## src/rtl/imem_host_arbiter_if.sv

```systemverilog
`default_nettype none
// ============================================================================
// Module      : imem_host_arbiter_if
// Description : Wishbone slave-side bus bundle for the imem host arbiter.
// Revision    : 1.0 - initial release
// ============================================================================
interface imem_host_arbiter_if;
    logic        wbs_cyc_i;
    logic        wbs_stb_i;
    logic        wbs_we_i;
    logic [3:0]  wbs_sel_i;
    logic [31:0] wbs_adr_i;
    logic [31:0] wbs_dat_i;
    logic        wbs_ack_o;
    logic [31:0] wbs_dat_o;

    modport slave (
        input  wbs_cyc_i, wbs_stb_i, wbs_we_i, wbs_sel_i, wbs_adr_i, wbs_dat_i,
        output wbs_ack_o, wbs_dat_o
    );

    modport master (
        output wbs_cyc_i, wbs_stb_i, wbs_we_i, wbs_sel_i, wbs_adr_i, wbs_dat_i,
        input  wbs_ack_o, wbs_dat_o
    );
endinterface
`default_nettype wire

```

## src/rtl/imem_host_arbiter.sv

```systemverilog
`default_nettype none
// ============================================================================
// Module      : imem_host_arbiter
// Description : Wishbone slave owning the core reset and sharing the imem
//               between the core fetch port and the management SoC.
// Revision    : 1.0 - initial release
// ============================================================================
module imem_host_arbiter #(
    parameter logic [31:0] ADDR_BASE = 32'h3000_0000,
    parameter int          IMEM_AW   = 8,
    parameter int          IMEM_DW   = 8
) (
    input  wire logic               wb_clk_i,
    input  wire logic               wb_rst_i,
    imem_host_arbiter_if.slave      wbs,
    output logic                    cpu_rst_o,
    output logic                    cpu_stall_o,
    input  wire logic [IMEM_AW-1:0] cpu_imem_addr_i,
    output logic [IMEM_DW-1:0]      cpu_imem_rdata_o,
    output logic [IMEM_AW-1:0]      imem_addr_o,
    output logic [IMEM_DW-1:0]      imem_wdata_o,
    output logic                    imem_we_o,
    input  wire logic [IMEM_DW-1:0] imem_rdata_i
);

    localparam logic [15:0] C_OFF_CTRL   = 16'h0000;
    localparam logic [15:0] C_OFF_STATUS = 16'h0004;
    localparam logic [15:0] C_OFF_CYCLES = 16'h0008;
    localparam logic [15:0] C_OFF_IMEM   = 16'h1000;

    typedef enum logic [2:0] {
        S_IDLE   = 3'd0,
        S_STALL  = 3'd1,
        S_ACCESS = 3'd2,
        S_RDWAIT = 3'd3,
        S_ACK    = 3'd4
    } state_t;

    state_t               state_q, state_d;
    logic                 run_q;
    logic [31:0]          cycles_q;
    logic [31:0]          dat_q;
    logic [IMEM_AW-1:0]   addr_q;
    logic [IMEM_DW-1:0]   wdata_q;
    logic                 we_q;
    logic                 sel0_q;
    logic                 ctrl_wr_q;

    logic                 w_req;
    logic                 w_imem_hit;
    logic [15:0]          w_off;
    logic [31:0]          w_reg_rdata;
    logic                 w_run_rise;
    logic                 w_unused;

    assign w_off      = wbs.wbs_adr_i[15:0];
    assign w_req      = wbs.wbs_cyc_i && wbs.wbs_stb_i
                        && (wbs.wbs_adr_i[31:16] == ADDR_BASE[31:16]);
    assign w_imem_hit = (w_off[15:IMEM_AW+2] == C_OFF_IMEM[15:IMEM_AW+2])
                        && (w_off[1:0] == 2'b00);
    assign w_unused   = ^{wbs.wbs_sel_i[3:1], wbs.wbs_dat_i[31:IMEM_DW]};

    always_comb begin
        w_reg_rdata = 32'h0;
        if (!wbs.wbs_we_i) begin
            case (w_off)
                C_OFF_CTRL:   w_reg_rdata = {31'h0, run_q};
                C_OFF_STATUS: w_reg_rdata = {30'h0, cpu_stall_o, run_q};
                C_OFF_CYCLES: w_reg_rdata = cycles_q;
                default:      w_reg_rdata = 32'h0;
            endcase
        end
    end

    always_ff @(posedge wb_clk_i) begin
        if (wb_rst_i) begin
            state_q <= S_IDLE;
        end else begin
            state_q <= state_d;
        end
    end

    always_comb begin
        state_d      = state_q;
        imem_addr_o  = cpu_imem_addr_i;
        imem_we_o    = 1'b0;
        imem_wdata_o = wdata_q;
        case (state_q)
            S_IDLE: begin
                if (w_req) begin
                    if (w_imem_hit) begin
                        state_d = run_q ? S_STALL : S_ACCESS;
                    end else begin
                        state_d = S_ACK;
                    end
                end
            end
            S_STALL:  state_d = S_ACCESS;
            S_ACCESS: begin
                imem_addr_o = addr_q;
                if (we_q) begin
                    imem_we_o = sel0_q;
                    state_d   = S_ACK;
                end else begin
                    state_d   = S_RDWAIT;
                end
            end
            S_RDWAIT: state_d = S_ACK;
            S_ACK:    state_d = S_IDLE;
            default:  state_d = S_IDLE;
        endcase
    end

    // RUN is applied on the edge leaving ACK so it never changes under an ack.
    assign w_run_rise = (state_q == S_ACK) && ctrl_wr_q && wdata_q[0] && !run_q;

    always_ff @(posedge wb_clk_i) begin
        if (wb_rst_i) begin
            run_q     <= 1'b0;
            cycles_q  <= 32'h0;
            dat_q     <= 32'h0;
            addr_q    <= '0;
            wdata_q   <= '0;
            we_q      <= 1'b0;
            sel0_q    <= 1'b0;
            ctrl_wr_q <= 1'b0;
        end else begin
            if (w_run_rise) begin
                cycles_q <= 32'h0;
            end else if (run_q && !cpu_stall_o) begin
                cycles_q <= cycles_q + 32'h1;
            end
            case (state_q)
                S_IDLE: begin
                    if (w_req) begin
                        addr_q    <= wbs.wbs_adr_i[IMEM_AW+1:2];
                        wdata_q   <= wbs.wbs_dat_i[IMEM_DW-1:0];
                        we_q      <= wbs.wbs_we_i;
                        sel0_q    <= wbs.wbs_sel_i[0];
                        ctrl_wr_q <= wbs.wbs_we_i && wbs.wbs_sel_i[0]
                                     && (w_off == C_OFF_CTRL);
                        dat_q     <= w_reg_rdata;
                    end
                end
                S_RDWAIT: dat_q <= {{(32-IMEM_DW){1'b0}}, imem_rdata_i};
                S_ACK: begin
                    if (ctrl_wr_q) begin
                        run_q <= wdata_q[0];
                    end
                    ctrl_wr_q <= 1'b0;
                end
                default: ;
            endcase
        end
    end

    assign cpu_rst_o        = !run_q;
    assign cpu_stall_o      = run_q && ((state_q == S_STALL) || (state_q == S_ACCESS)
                                        || (state_q == S_RDWAIT));
    assign cpu_imem_rdata_o = imem_rdata_i;
    assign wbs.wbs_ack_o    = (state_q == S_ACK);
    assign wbs.wbs_dat_o    = (state_q == S_ACK) ? dat_q : 32'h0;

endmodule
`default_nettype wire
```

## src/flat_wrapper.sv

```systemverilog
// flat-port wrapper written by rule: the top's interface ports become plain ports
module imem_host_arbiter_flat 
#(
    parameter logic [31:0] ADDR_BASE = 32'h3000_0000,
    parameter int          IMEM_AW   = 8,
    parameter int          IMEM_DW   = 8
)
  (wb_clk_i, wb_rst_i, cpu_rst_o, cpu_stall_o, cpu_imem_addr_i, cpu_imem_rdata_o, imem_addr_o, imem_wdata_o, imem_we_o, imem_rdata_i, wbs_wbs_cyc_i, wbs_wbs_stb_i, wbs_wbs_we_i, wbs_wbs_sel_i, wbs_wbs_adr_i, wbs_wbs_dat_i, wbs_wbs_ack_o, wbs_wbs_dat_o);
  imem_host_arbiter_if wbs_i ();
  input  wire logic wb_clk_i;
  input  wire logic wb_rst_i;
  output logic cpu_rst_o;
  output logic cpu_stall_o;
  input  wire logic [IMEM_AW-1:0] cpu_imem_addr_i;
  output logic [IMEM_DW-1:0] cpu_imem_rdata_o;
  output logic [IMEM_AW-1:0] imem_addr_o;
  output logic [IMEM_DW-1:0] imem_wdata_o;
  output logic imem_we_o;
  input  wire logic [IMEM_DW-1:0] imem_rdata_i;
  input wire logic [$bits(wbs_i.wbs_cyc_i)-1:0] wbs_wbs_cyc_i;
  input wire logic [$bits(wbs_i.wbs_stb_i)-1:0] wbs_wbs_stb_i;
  input wire logic [$bits(wbs_i.wbs_we_i)-1:0] wbs_wbs_we_i;
  input wire logic [$bits(wbs_i.wbs_sel_i)-1:0] wbs_wbs_sel_i;
  input wire logic [$bits(wbs_i.wbs_adr_i)-1:0] wbs_wbs_adr_i;
  input wire logic [$bits(wbs_i.wbs_dat_i)-1:0] wbs_wbs_dat_i;
  output wire logic [$bits(wbs_i.wbs_ack_o)-1:0] wbs_wbs_ack_o;
  output wire logic [$bits(wbs_i.wbs_dat_o)-1:0] wbs_wbs_dat_o;
  assign wbs_i.wbs_cyc_i = wbs_wbs_cyc_i;
  assign wbs_i.wbs_stb_i = wbs_wbs_stb_i;
  assign wbs_i.wbs_we_i = wbs_wbs_we_i;
  assign wbs_i.wbs_sel_i = wbs_wbs_sel_i;
  assign wbs_i.wbs_adr_i = wbs_wbs_adr_i;
  assign wbs_i.wbs_dat_i = wbs_wbs_dat_i;
  assign wbs_wbs_ack_o = wbs_i.wbs_ack_o;
  assign wbs_wbs_dat_o = wbs_i.wbs_dat_o;
  imem_host_arbiter #(.ADDR_BASE(ADDR_BASE), .IMEM_AW(IMEM_AW), .IMEM_DW(IMEM_DW)) u_core (.wb_clk_i(wb_clk_i), .wb_rst_i(wb_rst_i), .wbs(wbs_i), .cpu_rst_o(cpu_rst_o), .cpu_stall_o(cpu_stall_o), .cpu_imem_addr_i(cpu_imem_addr_i), .cpu_imem_rdata_o(cpu_imem_rdata_o), .imem_addr_o(imem_addr_o), .imem_wdata_o(imem_wdata_o), .imem_we_o(imem_we_o), .imem_rdata_i(imem_rdata_i));
endmodule
```

## config.mk

```make
export PLATFORM = asap7
export DESIGN_NAME = imem_host_arbiter_flat
export DESIGN_NICKNAME = d
export VERILOG_FILES = /design/src/rtl/imem_host_arbiter_if.sv /design/src/rtl/imem_host_arbiter.sv /design/src/flat_wrapper.sv
export SDC_FILE = /design/constraint.sdc
export NUM_CORES = 1
export LEC_CHECK = 0
export BUFFER_PORTS_ARGS = -buffer_cell BUFx2_ASAP7_75t_R
export CAP_MARGIN = 10
export CORE_MARGIN = 1.2
export CORE_UTILIZATION = 30
export CORNER = TC
export DETAILED_ROUTE_END_ITERATION = 16
export PLACE_DENSITY_LB_ADDON = 0.25
export SYNTH_ARGS = -nofsm -noshare
export SYNTH_HDL_FRONTEND = slang
export SYNTH_SLANG_ARGS = --single-unit
```

## constraint.sdc

```tcl
# times in ps, capacitances in fF
create_clock -name wb_clk_i -period 730 [get_ports wb_clk_i]
set_input_delay 73 -clock wb_clk_i [delete_from_list [all_inputs] [get_ports wb_clk_i]]
set_output_delay 73 -clock wb_clk_i [all_outputs]
set_load 2 [all_outputs]
```

## asap7_excerpts/config.mk

```make
# Excerpt of asap7/config.mk
# A value set with ?= is a default, which the design's own settings replace.
export DONT_USE_CELLS          = *x1p*_ASAP7* *xp*_ASAP7*
export DONT_USE_CELLS          += SDF* ICG*
export PLACE_DENSITY ?= 0.60
export MIN_ROUTING_LAYER       ?= M2
export MIN_CLK_ROUTING_LAYER   ?= M4
export MAX_ROUTING_LAYER       ?= M7
```

## asap7_excerpts/tech.lef

```lef
# Excerpt of asap7/lef/asap7_tech_1x_201209.lef
LAYER M2
  TYPE ROUTING ;
  DIRECTION HORIZONTAL ;
  WIDTH 0.018 ;
  PITCH 0.045 0.036 ;
END M2
LAYER M3
  TYPE ROUTING ;
  DIRECTION VERTICAL ;
  PITCH 0.036 ;
  WIDTH 0.018 ;
END M3
LAYER M4
  TYPE ROUTING ;
  DIRECTION HORIZONTAL ;
  PITCH 0.048 ;
  WIDTH 0.024 ;
END M4
LAYER M5
  TYPE ROUTING ;
  DIRECTION VERTICAL ;
  PITCH 0.048 ;
  WIDTH 0.024 ;
END M5
LAYER M6
  TYPE ROUTING ;
  DIRECTION HORIZONTAL ;
  PITCH 0.064 ;
  WIDTH 0.032 ;
END M6
LAYER M7
  TYPE ROUTING ;
  DIRECTION VERTICAL ;
  PITCH 0.064 ;
  WIDTH 0.032 ;
  TYPE ROUTING ;
  DIRECTION VERTICAL ;
END M7
# Excerpt of asap7/lef/asap7sc7p5t_28_R_1x_220121a.lef
SITE asap7sc7p5t
  CLASS CORE ;
  SIZE 0.054 BY 0.270 ;
END asap7sc7p5t
```

## asap7_excerpts/setRC.tcl

```tcl
# Excerpt of asap7/setRC.tcl
# Resistance in kohm and capacitance in fF, per um of wire. Final timing uses extracted values instead.
set_layer_rc -layer M2 -resistance 4.62311E-02 -capacitance 1.84542E-01
set_layer_rc -layer M3 -resistance 3.63251E-02 -capacitance 1.53955E-01
set_layer_rc -layer M4 -resistance 2.03083E-02 -capacitance 1.89434E-01
set_layer_rc -layer M5 -resistance 1.93005E-02 -capacitance 1.71593E-01
set_layer_rc -layer M6 -resistance 1.18619E-02 -capacitance 1.76146E-01
set_layer_rc -layer M7 -resistance 1.25311E-02 -capacitance 1.47030E-01
set_wire_rc -signal -resistance 3.23151E-02 -capacitance 1.73323E-01
set_wire_rc -clock -resistance 5.13971E-02 -capacitance 1.44549E-01
```

## asap7_excerpts/cells.lib

```liberty
/* An excerpt, not the whole library; the values are those that the flow read. Cells: for some kinds
   of gate, the type with the most total area after synthesis of run 1. Some cells of the worst
   setup path after synthesis of run 1 are included. Delay tables are given for some arcs of that
   path. Further tables are examples, with their first few index points only. All files have the
   units and conditions of the first. Other cells, attributes and tables are omitted. */
/* asap7/lib/NLDM/asap7sc7p5t_AO_RVT_TT_nldm_211120.lib.gz */
library (asap7sc7p5t_AO_RVT_TT_nldm_211120) {
  delay_model : table_lookup;
  capacitive_load_unit (1,ff);
  leakage_power_unit : "1pW";
  time_unit : "1ps";
  voltage_unit : "1V";
  input_threshold_pct_fall : 50;
  input_threshold_pct_rise : 50;
  nom_temperature : 25;
  nom_voltage : 0.7;
  output_threshold_pct_fall : 50;
  output_threshold_pct_rise : 50;
  slew_lower_threshold_pct_fall : 10;
  slew_lower_threshold_pct_rise : 10;
  slew_upper_threshold_pct_fall : 90;
  slew_upper_threshold_pct_rise : 90;
  operating_conditions (PVT_0P7V_25C) {
    process : 1;
    temperature : 25;
    voltage : 0.7;
  }
  lu_table_template (delay_template_7x7_x1) {
    variable_1 : input_net_transition;
    variable_2 : total_output_net_capacitance;
  }
  cell (AOI21x1_ASAP7_75t_R) {
    area : 0.11664;
    leakage_power () {
      value : 126.959;
    }
    pin (Y) {
      direction : output;
      function : "(!A1 * !B) + (!A2 * !B)";
      timing () {
        related_pin : "A2";
        timing_sense : negative_unate;
        timing_type : combinational;
        cell_rise (delay_template_7x7_x1) {
          index_1 ("5, 10, 20, 40, 80, 160, 320");
          index_2 ("0.36, 0.72, 1.44, 2.88, 5.76, 11.52, 23.04");
          values ( \
            "8.81627, 10.2534, 13.0825, 18.6841, 29.846, 52.1161, 96.6249", \
            "10.205, 11.6247, 14.4887, 20.0967, 31.2791, 53.5571, 98.0454", \
            "12.4691, 14.1163, 17.1697, 22.8172, 33.9947, 56.2696, 100.784", \
            "15.6743, 17.6764, 21.3561, 27.8388, 39.3208, 61.6117, 106.311", \
            "20.0445, 22.7222, 27.3163, 35.4464, 48.9634, 72.4076, 117.14", \
            "26.1347, 29.6034, 35.6474, 46.218, 63.007, 91.2883, 138.723", \
            "35.3782, 39.8761, 47.9934, 61.3944, 83.2175, 118.549, 175.997" \
          );
        }
      }
    }
    pin (A1) {
      direction : input;
      capacitance : 1.11252;
      rise_capacitance : 1.09883;
      fall_capacitance : 1.11252;
    }
    pin (A2) {
      direction : input;
      capacitance : 0.963289;
      rise_capacitance : 0.963289;
      fall_capacitance : 0.962465;
    }
    pin (B) {
      direction : input;
      capacitance : 1.13437;
      rise_capacitance : 1.13437;
      fall_capacitance : 1.1324;
    }
  }
}
/* asap7/lib/NLDM/asap7sc7p5t_INVBUF_RVT_TT_nldm_220122.lib.gz */
library (asap7sc7p5t_INVBUF_RVT_TT_nldm_211120) {
  lu_table_template (delay_template_7x7_x1) {
    variable_1 : input_net_transition;
    variable_2 : total_output_net_capacitance;
  }
  cell (BUFx2_ASAP7_75t_R) {
    area : 0.0729;
    leakage_power () {
      value : 136.426;
    }
    pin (Y) {
      direction : output;
      function : "A";
      timing () {
        related_pin : "A";
        timing_sense : positive_unate;
        timing_type : combinational;
        cell_fall (delay_template_7x7_x1) {
          index_1 ("5, 10, 20, 40, 80, 160, 320");
          index_2 ("1.44, 2.88, 5.76, 11.52, 23.04, 46.08, 92.16");
          values ( \
            "18.469, 21.5177, 26.7805, 36.4587, 55.2937, 92.8053, 167.651", \
            "20.1543, 23.2247, 28.4881, 38.1668, 57.0363, 94.5265, 169.396", \
            "23.8343, 26.8191, 32.0155, 41.7962, 60.6564, 98.2173, 173.081", \
            "30.2713, 33.4216, 38.7057, 48.4234, 67.1997, 104.667, 179.54", \
            "39.1506, 42.5447, 48.1008, 57.9234, 76.8625, 114.324, 189.127", \
            "51.4428, 55.2048, 61.1634, 71.2342, 90.1515, 127.804, 202.553", \
            "67.8243, 72.1925, 78.8022, 89.4095, 108.375, 145.638, 220.33" \
          );
        }
      }
    }
    pin (A) {
      direction : input;
      capacitance : 0.534279;
      rise_capacitance : 0.534279;
      fall_capacitance : 0.53423;
    }
  }
}
/* asap7/lib/NLDM/asap7sc7p5t_SEQ_RVT_TT_nldm_220123.lib */
library (asap7sc7p5t_SEQ_RVT_TT_nldm_220123) {
  power_lut_template (passive_power_template_7x1) {
    variable_1 : input_transition_time;
  }
  cell (DFFHQNx1_ASAP7_75t_R) {
    area : 0.2916;
    leakage_power () {
      value : 229.737;
    }
    pin (QN) {
      direction : output;
      function : "IQN";
    }
    pin (CLK) {
      direction : input;
      capacitance : 0.474736;
      rise_capacitance : 0.474467;
      fall_capacitance : 0.474736;
      internal_power () {
        when : "(!D * !QN)";
        fall_power (passive_power_template_7x1) {
          index_1 ("5, 10, 20");
          values ( \
            "0.573837, 0.570405, 0.564506" \
          );
        }
      }
    }
    pin (D) {
      direction : input;
      capacitance : 0.558822;
      rise_capacitance : 0.558822;
      fall_capacitance : 0.555706;
    }
    ff (IQN,IQNN) {
      clocked_on : "CLK";
      next_state : "!D";
    }
  }
}
/* asap7/lib/NLDM/asap7sc7p5t_SIMPLE_RVT_TT_nldm_211120.lib.gz */
library (asap7sc7p5t_SIMPLE_RVT_TT_nldm_211120) {
  lu_table_template (delay_template_7x7_x1) {
    variable_1 : input_net_transition;
    variable_2 : total_output_net_capacitance;
  }
  power_lut_template (power_template_7x7_x1) {
    variable_1 : input_transition_time;
    variable_2 : total_output_net_capacitance;
  }
  cell (OR3x1_ASAP7_75t_R) {
    area : 0.08748;
    leakage_power () {
      value : 98.7865;
    }
    pin (Y) {
      direction : output;
      function : "(A) + (B) + (C)";
      timing () {
        related_pin : "A";
        timing_sense : positive_unate;
        timing_type : combinational;
        cell_fall (delay_template_7x7_x1) {
          index_1 ("5, 10, 20, 40, 80, 160, 320");
          index_2 ("0.72, 1.44, 2.88, 5.76, 11.52, 23.04, 46.08");
          values ( \
            "25.7458, 29.3404, 35.2803, 45.5561, 64.7056, 102.143, 176.808", \
            "26.7856, 30.3813, 36.3023, 46.604, 65.7187, 103.179, 177.828", \
            "29.6559, 33.2429, 39.1567, 49.4658, 68.614, 106.062, 180.722", \
            "35.1281, 38.7962, 44.7739, 55.0552, 74.2353, 111.694, 186.353", \
            "43.2963, 47.0516, 53.1983, 63.8639, 83.2008, 120.714, 195.362", \
            "55.0486, 59.0514, 65.3853, 75.8466, 95.5756, 133.269, 208.129", \
            "72.1277, 76.5694, 83.3569, 94.335, 113.851, 151.605, 226.904" \
          );
        }
      }
      internal_power () {
        related_pin : "C";
        rise_power (power_template_7x7_x1) {
          index_1 ("5, 10, 20");
          index_2 ("0.72, 1.44");
          values ( \
            "0.0965984, 0.10064", \
            "0.0930368, 0.0970033", \
            "0.0893297, 0.0924312" \
          );
        }
      }
    }
    pin (A) {
      direction : input;
      capacitance : 0.591509;
      rise_capacitance : 0.591509;
      fall_capacitance : 0.589412;
    }
    pin (B) {
      direction : input;
      capacitance : 0.553062;
      rise_capacitance : 0.541743;
      fall_capacitance : 0.553062;
    }
    pin (C) {
      direction : input;
      capacitance : 0.553348;
      rise_capacitance : 0.540973;
      fall_capacitance : 0.553348;
    }
  }
}
```

[Word-level counts from Yosys, hierarchy flattened]
Cells that the tools add are included.
Cells by class
  add/sub/neg operators: 1
  equality and inequality tests: 9
  mux-type cells: 15
  reductions and logical operators: 24
Operator list (count)
  32-bit two-way mux: 3
  32-bit case mux with 3 select lines: 1
  32-bit case mux with 2 select lines: 1
  32-bit by 1-bit adder with 32-bit output, second input constant: 1
  16-bit by 14-bit == test with 1-bit output, second input constant: 1
  16-bit by 3-bit == test with 1-bit output, second input constant: 1
  16-bit by 4-bit == test with 1-bit output, second input constant: 1
  16-bit logical NOT: 1
  3-bit case mux with 4 select lines: 1
  1-bit logical AND: 10
  3-bit two-way mux: 3
  8-bit two-way mux: 1
  2-bit AND reduction: 4
  3-bit by 2-bit == test with 1-bit output, second input constant: 2
  6-bit by 3-bit == test with 1-bit output, second input constant: 1
  2-bit nonzero test: 2
  3-bit by 1-bit == test with 1-bit output, second input constant: 1
  3-bit == test, second input constant: 1
  3-bit logical NOT: 1
  1-bit two-way mux: 3
  1-bit logical NOT: 2
  2-bit logical NOT: 1
  1-bit logical OR: 2
  2-bit two-way mux: 1
  3 further kinds: 3
Storage, ports and cells
  flip-flop bits (word level): 87
  input port bits: 89
  output and inout bits: 60
  logic and storage cells: 58

[Logic depth before layout (Yosys ltp)]
Gate-level depths: netlist of run 1.
  word-level depth: 8
  mapped depth: 8
  gate-level depth less buffers: 6

[Worst setup path before layout of run 1]
OpenSTA, ideal clock, no wires.
  path kind: input to register
  start: input wbs_wbs_adr_i[13]
  end: register u_core.dat_q[23]
  library setup time: 21.5 ps
  data arrival time: 295.9 ps
  required time: 708.5 ps
  setup slack: 412.6 ps
  stages on the path: 6
  buffers on the path: 1
  cell sequence: OR4x1 > OR3x1 > OR4x1 > BUFx2 > OR5x1 > AOI21x1
Between the ends
  word-level cells in the longest chain between the ends: 5
  elaborated cells between the ends (all ways): 7
  those cells by class: eq/ne (2); mux (4); reduce/logical (1)
RTL lines
  start: declaration: RTL line flat_wrapper.sv:24  | input wire logic [$bits(wbs_i.wbs_adr_i)-1:0] wbs_wbs_adr_i;
  16-bit by 4-bit == test with 1-bit output, or another cell as far along: RTL line imem_host_arbiter.sv:66  | case (w_off)
  32-bit case mux with 3 select lines (*): RTL line imem_host_arbiter.sv:66
  32-bit two-way mux (*): RTL line imem_host_arbiter.sv:65  | if (!wbs.wbs_we_i) begin
  32-bit two-way mux (*): RTL line imem_host_arbiter.sv:135  | if (w_req) begin
  32-bit case mux with 2 select lines (*): RTL line imem_host_arbiter.sv:133  | case (state_q)
  end signal: assignment: RTL line imem_host_arbiter.sv:142  | dat_q <= w_reg_rdata;
  end signal: assignment: RTL line imem_host_arbiter.sv:145  | S_RDWAIT: dat_q <= {{(32-IMEM_DW){1'b0}}, imem_rdata_i};
  end: declaration: RTL line imem_host_arbiter.sv:42  | logic [31:0] dat_q;
Every way passes the cells marked *; elsewhere a longest branch is shown, timed or not. The select of a mux whose other input is x is not followed.
A chain may end at the register's enable or synchronous reset.

[Final worst setup path of run 1]
  start: register u_core.state_q[2]
  end: output wbs_wbs_ack_o
Between the ends
  word-level cells in the longest chain between the ends: 1
RTL lines
  start: declaration: RTL line imem_host_arbiter.sv:39  | state_t state_q, state_d;
  start signal: assignment: RTL line imem_host_arbiter.sv:79  | state_q <= state_d;
  3-bit == test: RTL line imem_host_arbiter.sv:161  | assign wbs.wbs_ack_o = (state_q == S_ACK);
  end: declaration: RTL line flat_wrapper.sv:26  | output wire logic [$bits(wbs_i.wbs_ack_o)-1:0] wbs_wbs_ack_o;
Every way passes these cells.

[Cells and area after synthesis of run 1, for the excerpt's cell types]
Instances and area
  DFFHQNx1: count 87, area of all instances 25.369 µm²
  OR3x1: count 61, area of all instances 5.336 µm²
  AOI21x1: count 30, area of all instances 3.499 µm²
  BUFx2: count 48, area of all instances 3.499 µm²
  types not in the excerpt (29): count 301, area of all instances 29.393 µm²
  total: count 527, area of all instances 67.097 µm²

[Worst setup path after synthesis of run 1, arc by arc]
OpenSTA, ideal clock, no wires.
Launch
  path kind: input to register
  input arrival: 73.0 ps
Arcs
  OR4x1: timing arc D->Y, edge in and out fall->fall, slew at the input 0.0 ps, load 2.16 fF, cell delay 43.0 ps
  OR3x1: timing arc A->Y, edge in and out fall->fall, slew at the input 24.0 ps, load 0.57 fF, cell delay 30.0 ps
  OR4x1: timing arc D->Y, edge in and out fall->fall, slew at the input 11.1 ps, load 3.60 fF, cell delay 51.3 ps
  BUFx2: timing arc A->Y, edge in and out fall->fall, slew at the input 33.3 ps, load 5.14 fF, cell delay 35.3 ps
  OR5x1: timing arc E->Y, edge in and out fall->fall, slew at the input 22.1 ps, load 0.96 fF, cell delay 50.3 ps
  AOI21x1: timing arc A2->Y, edge in and out fall->rise, slew at the input 18.3 ps, load 0.56 fF, cell delay 13.0 ps
At the end point
  data arrival time: 295.9 ps
  required time: 708.5 ps
  setup slack: 412.6 ps

==> metrics.txt, run 1 <==
status completed; die area 301.2 um2; unrepaired setup endpoints after global routing no; largest net degree at the start of global routing 57; required time of the critical path 657 ps; fin crit period 477.8 ps; fmax 2.093 GHz; Ys Warns 1; Power Density 3352 mW/mm2; initial detailed-routing violation count 86; Mapped Nets 616; hpwl dp 1.099 mm; Final #Nets 695; setup bufs post-CTS 0; Critical Path Fanout Max 28; Final Hold Vio Count 0; final wirelength 1.530 mm; DR DRC count 0; Clock Pin Slew Worst Setup and Hold Paths 27 ps; slew at the pin with the worst max-slew slack 221.9 ps; Avg Cell Area, Syn 0.1273 um2; number of CTS-inserted buffers 9; Max Cap Viol 0; global-route M2 utilization 0.1385; maximum vdd drop 1.275 mV; CTS Sinks 87; GRT M4 Usage 0.02133; skew final 4.712 ps; cell internal pwr 200.2 uW; GRT busiest layer M2; CTS tree done; post-synthesis simple-gate area fraction 0.3251; Initial Utilization 0.3088; Synth Instances 527; row cnt 54; post-cts resize count 0; grt total ovfl 0; WS Path Type register to primary output; commonest non-fill, non-tap cell in the layout BUFx2; launching element type of the critical path register; die width 17.36 um; worst min path class primary input to register; WHS 27.93 ps; number of diodes 0; Die Span Y 17.36 um; Setup crit end kind primary output; global-route wire length before repair 2.403 mm; DR pass1 iterations 3; number of library cell types mapped by synthesis 33; CP arrival 405 ps; Final Slew Violations 0; Layout area overhead 14.91%; Rel. slew slack 0.3065; clock power share 0.404; Net Sw Power 58.23 uW; GR Util M3 0.1141; post-synth design cell area 67.10 um2; num ports 149; most frequent cells in the layout BUFx2 (121), DFFHQNx1 (87), OR3x1 (61); main combinational cell family by area after synthesis simple AND/OR/NAND/NOR gates; Adder-Cell Fraction of Synth Area 0; overall power 258.5 uW; Clk Latency, worst-skew pair 67 ps; share of cells above drive strength 1 0.3372; drt via density 7.195; Placer Congestion 0.5348; register bit total from synthesis 87; Pleak 70.08 nW; wire length per cell 2.128 um; final worst path period share 0.6545; Comb power frac 0.055; clk buf depth 2; cts hold-fix bufs 0; total negative setup slack 0 ps; Final Setup Violations 0; sequential share of power 0.542; core footprint 217.3 um2; Final ANT Viol Nets 0; Compound-Gate Fraction of Synth Area 0.2012; # port buffers 121; gr usage total 0.06107; vias in the first global route 4952; sequential area share after synthesis 0.3781; clock root buffer BUFx4; Switching Share 0.2253; XOR/XNOR share of the synthesized area 0.007171; Vias 5173; H-tree depth 3
[logic make-up (layout without fill, tap and decap cells)]
group	count (synthesis)	after routing
AND/OR/NAND/NOR	232	232
flip-flops	87	87
buffers and inverters	91	175
AO/OA/AOI/OAI	114	114
XOR/XNOR	3	3
[final timing paths]
path / to / slack [ps] / start / cells after the start
setup / recovery: wbs_wbs_ack_o / 252 / u_core.state_q[2]$_SDFFE_PP0P_ / 4
hold / removal: u_core.dat_q[0]$_SDFFE_PP0P_ / 28 / imem_rdata_i[0] / 3
setup reg to reg: u_core.dat_q[11]$_SDFFE_PP0P_ / 303 / u_core.state_q[2]$_SDFFE_PP0P_ / 6
hold reg to reg: u_core.cycles_q[29]$_SDFFE_PP0P_ / 61 / u_core.cycles_q[29]$_SDFFE_PP0P_ / 1
[registers in the layout, summed over array words and instances (netlist names)]
register,flops
u_core.ctrl_wr_q,1
u_core.imem_wdata_o,8
u_core.addr_q,8
u_core.state_q,3
u_core.dat_q,32
u_core.sel0_q,1
u_core.cycles_q,32
u_core.we_q,1
u_core.run_q,1
[layout make-up]
type	count	area [um2]
fillers	1074	140.2
multi-input cells	349	35.79
flip-flops and latches	87	25.37
repair buffers	124	9.083
well taps	108	3.149
clock buffers	14	1.997
inverters	35	1.531
clock inverters	2	0.1750
[cell usage after synthesis, drive strengths merged]
library cell  number  area share
INV               35       0.023
AO21              18       0.023
OR3               61       0.080
AO221              1      0.0022
OAI21             14       0.024
OR2               13       0.017
XNOR2              1      0.0024
AO211              2      0.0070
OA21               5      0.0076
AND3              28       0.037
NOR3               2      0.0048
OAI22              7       0.015
NOR2              40       0.052
OA211             30       0.052
XOR2               2      0.0048
AOI221             2      0.0061
OR5               29       0.050
AOI21             30       0.052
OR4               22       0.033
BUF               56       0.066
AO22               1      0.0020
NAND2             22       0.030
AND4               2      0.0030
AOI211             2      0.0052
AND5               2      0.0035
AND2              11       0.014
DFFHQN            87        0.38
AOI22              1      0.0022
AO32               1      0.0017
[metrics by stage]
| step | cell area (um2) | util | worst slack [ps] | cells |
|---|---|---|---|---|
| 3_3_place_gp | 74.93 | 0.3448 | 311.3 | 703 |
| 6_report | 77.10 | 0.3548 | 252.2 | 719 |
| 4_1_cts | 77.10 | 0.3548 | 247.7 | 719 |
| 5_1_grt | 77.10 | 0.3548 | 226.2 | 719 |
| 2_1_floorplan | 67.10 | - | 412.6 | 527 |
| 3_5_place_dp | 74.93 | 0.3448 | 307.4 | 703 |
[layer usage]
layer  up-vias  wire [um]
M5           0         96
M7           -          0
M2        2773        637
M6           0          0
M1        2048          -
M4          92         99
M3         260        697
[power by group through the flow]
stage	clock (mW)	sequential, mW	combinational (mW)
after floorplan	0	0.146	0.00716
after detailed placement	0	0.146	0.0142
after CTS	0.107	0.140	0.0143
final	0.104	0.140	0.0141
after global routing	0.110	0.140	0.0149
after global placement	0	0.146	0.0141
[worst max-delay path: stages (launching register included)]
cell and delay, ps:
DFFHQNx1 96, INVx1 66, NAND2x2 100, INVx1 39
BUFx2 34
Power figures use the tool's default switching activity.
==> run 2, diff against run 1 <==
Clock period 730 ps to 420 ps, I/O delays scaled along.
==> run 2 against run 1 <==
Net effect:
- utilization grew 0.22 points
- flip-flop and latch count is the same
- register-to-register slack lost 240 ps
- critical path type unchanged
- critical path depth grew 1
- sequential power grew 74%
- global-route usage shrank 0.052 points
- first-iteration DRC count shrank 20%
- cell area grew 0.62%
==> metrics.txt, run 2 (synthesis gave the netlist of run 1 again) <==
DR pass1 iterations 4; CP max stage delay 81 ps; gr usage total 0.06055; skew final 5.007 ps; largest net degree at the start of global routing 72; status completed; Layout area overhead 15.62%; overall power 435.9 uW; dpl cell area 75.51 um2; Final Hold Vio Count 0; die area 301.2 um2; Die Span Y 17.36 um; Final Slew Violations 0; Clk Latency, worst-skew pair 66 ps; number of CTS-inserted buffers 9; num ports 149; Max Cap Viol 0; row cnt 54; die width 17.36 um; Worst Path Buf+Inv 2; DR DRC count 0; family with the most delay on the worst path simple AND/OR/NAND/NOR gates; CP arrival 349 ps; biggest regs u_core.cycles_q x32, u_core.dat_q x32; Net Sw Power 95.05 uW; sequential share of power 0.558; fmax 2.559 GHz; Final Instance Area 77.58 um2; post-cts resize count 0; Final #Nets 702; Setup crit end kind primary output; H-tree depth 3; Initial Utilization 0.3088; clk buf depth 2; total negative setup slack 0 ps; slew at the pin with the worst max-slew slack 167.2 ps; launching element type of the critical path register; core footprint 217.3 um2; worst min path class primary input to register; # port buffers 121; CP max stage cell DFFHQNx1; Clock Pin Slew Worst Setup and Hold Paths 26 ps; Vias 5086; unrepaired setup endpoints after global routing no; Place WS 76.74 ps; required time of the critical path 378 ps; wire length per cell 2.094 um; fin crit period 390.8 ps; maximum vdd drop 1.356 mV; Rel. slew slack 0.4775; final worst path period share 0.9305; number of diodes 0; cell internal pwr 340.8 uW; Switching Share 0.2180; Final ANT Viol Nets 0; commonest non-fill, non-tap cell in the layout BUFx2; Placer Congestion 0.5375; global-route wire length before repair 2.387 mm; Comb power frac 0.057; WS Path Type register to primary output; most frequent cells in the layout BUFx2 (122), DFFHQNx1 (87), OR3x1 (61); Critical Path Fanout Max 21; critical-path cell list AND2x2 > NAND2x2 > BUFx3 > NOR2x1 > BUFx2; Pleak 71.04 nW; final wirelength 1.520 mm; Final Setup Violations 0; share of cells above drive strength 1 0.3447; vias in the first global route 4955; drt via density 7.006; CTS tree done; clock power share 0.385; hpwl dp 1.119 mm; clock root buffer BUFx4; Power Density 5619 mW/mm2; initial detailed-routing violation count 69; grt total ovfl 0; Final WS setup 29.21 ps; CTS Sinks 87
==> run 2: through the flow <==
stage / hold slack (ps) / util / instances
after CTS: 5.182 / 0.3570 / 726
after global placement: 60.22 / 0.3475 / 709
final: 8.354 / 0.3570 / 726
after floorplan: 47.48 / - / 527
after global routing: 2.772 / 0.3570 / 726
after detailed placement: 60.50 / 0.3475 / 709
==> run 2: metal layers <==
layer	vias to the layer above	track usage	wire (um)
M1	2062	-	-
M2	2658	0.1371	622
M3	267	0.1151	703
M4	95	0.01875	106
M5	4	0.02585	86
M6	0	0	0
M7	-	0	0
==> run 2: cell type report <==
cell class | instances | area [um2]
multi-input cells | 349 | 35.79
repair buffers | 131 | 9.739
inverters | 35 | 1.531
well taps | 108 | 3.149
clock buffers | 16 | 1.997
fillers | 1088 | 139.7
flip-flops and latches | 87 | 25.37
==> run 2: final timing paths <==
path	cells past startpoint	endpoint	slack [ps]	start
setup / recovery	5	wbs_wbs_dat_o[30]	29	u_core.state_q[1]$_SDFFE_PP0P_
hold / removal	2	u_core.addr_q[2]$_SDFFE_PP0P_	8	wbs_wbs_adr_i[4]
setup reg to reg	6	u_core.dat_q[23]$_SDFFE_PP0P_	68	u_core.state_q[1]$_SDFFE_PP0P_
hold reg to reg	1	u_core.cycles_q[29]$_SDFFE_PP0P_	60	u_core.cycles_q[29]$_SDFFE_PP0P_
==> run 2: what timing repair did <==
item | CTS | global route
hold buffers | 1 | 0
setup buffers | 0 | 0
hold endpoints to repair | 1 | 0
==> run 2: power groups by stage <==
stage	Clock (mW)	Sequential, mW	Combinational, mW
finish	0.168	0.243	0.0249
global route	0.178	0.243	0.0264
CTS	0.170	0.243	0.0253
detailed placement	0	0.254	0.0251
global placement	0	0.254	0.0248
floorplan	0	0.254	0.0124
==> run 3, diff against run 2 <==
Settings changed: CORE_UTILIZATION 30 to 35.
==> run 3 against run 2 <==
Net effect:
- wire length is 3.3% lower
- flip-flop and latch count stayed put
- maximum frequency is 2.5% higher
- via count is 0.98% higher
- sequential power hardly changed
- die area is 12% lower
- worst hold slack worse by 1.7 ps
- clock skew is 1.2 ps lower
- count of clock-buffer cells in the layout is 1 lower
- combinational power hardly changed
- cell area is 0.58% higher
- critical path type unchanged
- critical endpoint unchanged
- largest power group unchanged
==> metrics.txt, run 3 (synthesis gave the netlist of run 1 again) <==
clock root buffer BUFx4; Final Slew Violations 0; reg2reg path depth 6; number of diodes 0; Placer Congestion 0.5326; Initial Utilization 0.3609; overall power 474.8 uW; Rel. slew slack 0.4444; die area 263.9 um2; WP depth 5; number of CTS-inserted buffers 9; # port buffers 121; hpwl dp 1.076 mm; Net Sw Power 98.72 uW; Clk Latency, worst-skew pair 65 ps; clk buf depth 2; R2R Path Start u_core.state_q[1]$_SDFFE_PP0P_; commonest non-fill, non-tap cell in the layout BUFx2; Final #Nets 703; setup bufs post-CTS 0; H-tree depth 3; WHS 6.668 ps; RR Endpoint u_core.dat_q[23]$_SDFFE_PP0P_; Pleak 72.35 nW; final cell count without fillers 719; skew final 3.851 ps; Layout area overhead 16.30%; die width 16.25 um; launching element type of the critical path register; Final Core Density 0.4198; family with the most delay on the worst path simple AND/OR/NAND/NOR gates; Final Setup Violations 0; CTS tree done; WS Path Type register to primary output; wire length per cell 2.045 um; sequential share of power 0.512; clock power share 0.435; CP max stage cell DFFHQNx1; Worst Path Buf+Inv 2; Critical Path Fanout Max 24; final wirelength 1.470 mm; Comb power frac 0.052; cell internal pwr 376.0 uW; fin crit period 381.1 ps; row cnt 50; Setup crit end kind primary output; worst min path class primary input to register; status completed; required time of the critical path 378 ps; slew at the pin with the worst max-slew slack 177.8 ps; Switching Share 0.2079; drt via density 7.143; Max Cap Viol 0; final worst path period share 0.9075; Power Density 6084 mW/mm2; grt total ovfl 0; min-delay src wbs_wbs_adr_i[4]; DR pass1 iterations 2; CP arrival 339 ps; core footprint 185.9 um2; Worst setup startpoint u_core.state_q[1]$_SDFFE_PP0P_; largest net degree at the start of global routing 72; total negative setup slack 0 ps; placed insts 702; unrepaired setup endpoints after global routing no; reg-to-reg slack, setup 68 ps; CTS Sinks 87; Worst Setup EP wbs_wbs_dat_o[30]; vias in the first global route 4917; critical-path cell list AND2x2 > NAND2x2 > BUFx3 > NOR2x1 > BUFx2; initial detailed-routing violation count 120; global-route wire length before repair 2.340 mm; gr usage total 0.06771; Final ANT Viol Nets 0; num ports 149; final-layout fill cell count 961; biggest regs u_core.cycles_q x32, u_core.dat_q x32; fmax 2.624 GHz; Final Hold Vio Count 0; Die Span Y 16.25 um; most frequent cells in the layout BUFx2 (122), DFFHQNx1 (87), OR3x1 (61); CP max stage delay 81 ps; Vias 5136; DR DRC count 0; share of cells above drive strength 1 0.3457; maximum vdd drop 2.299 mV; Clock Pin Slew Worst Setup and Hold Paths 26 ps
## run 3: cell type report
cell class,instances,area [um2],area share
Timing Repair Buffer,132,9.827,0.1259
Clock buffer,15,2.522,0.03232
Inverter,35,1.531,0.01962
Clock inverter,1,0.07290,0.0009342
Sequential cell,87,25.37,0.3251
Multi-Input combinational cell,349,35.79,0.4587
Tap cell,100,2.916,0.03737
## run 3: power groups by stage
stage / Clock [mW] / Combinational (mW) / Sequential (mW)
floorplan: 0 / 0.0124 / 0.254
global placement: 0 / 0.0247 / 0.254
detailed placement: 0 / 0.0249 / 0.254
CTS: 0.209 / 0.0252 / 0.243
global route: 0.217 / 0.0263 / 0.243
finish: 0.207 / 0.0249 / 0.243
## run 3: stage by stage
stage                     cell area (um2)  setup slack, ps
after floorplan                     67.10            123.5
after global placement              75.36            81.51
after detailed placement            75.36            78.72
after CTS                           78.03            37.62
after global routing                78.03            16.99
final                               78.03            38.86
## run 3: worst register-to-register path, stage by stage, from the launching register on
cell and delay [ps]:
DFFHQNx1 83, NAND2x2 34, OR4x1 51, OR3x1 36, BUFx3 47, OR5x1 74
AOI21x1 14
## run 3: timing repair
action,CTS,global route
hold buffers,1,0
endpoints found under the hold margin,1,0
gates resized for setup,0,0
## run 3: metal layers
layer	up-vias	track usage	routed length, um
M7	-	0	0
M6	0	0	0
M5	0	0.02508	93
M4	85	0.02650	109
M3	255	0.1293	671
M2	2732	0.1501	595
M1	2064	-	-
## run 3: worst min-delay path by stage
stage                                            end  slack, ps  depth (start not counted)
floorplan               u_core.dat_q[0]$_SDFFE_PP0P_         47                          2
global placement    u_core.cycles_q[29]$_SDFFE_PP0P_         60                          1
detailed placement  u_core.cycles_q[29]$_SDFFE_PP0P_         60                          1
CTS                    u_core.addr_q[2]$_SDFFE_PP0P_          4                          2
global route           u_core.addr_q[2]$_SDFFE_PP0P_        0.9                          2
finish                 u_core.addr_q[2]$_SDFFE_PP0P_          7                          2
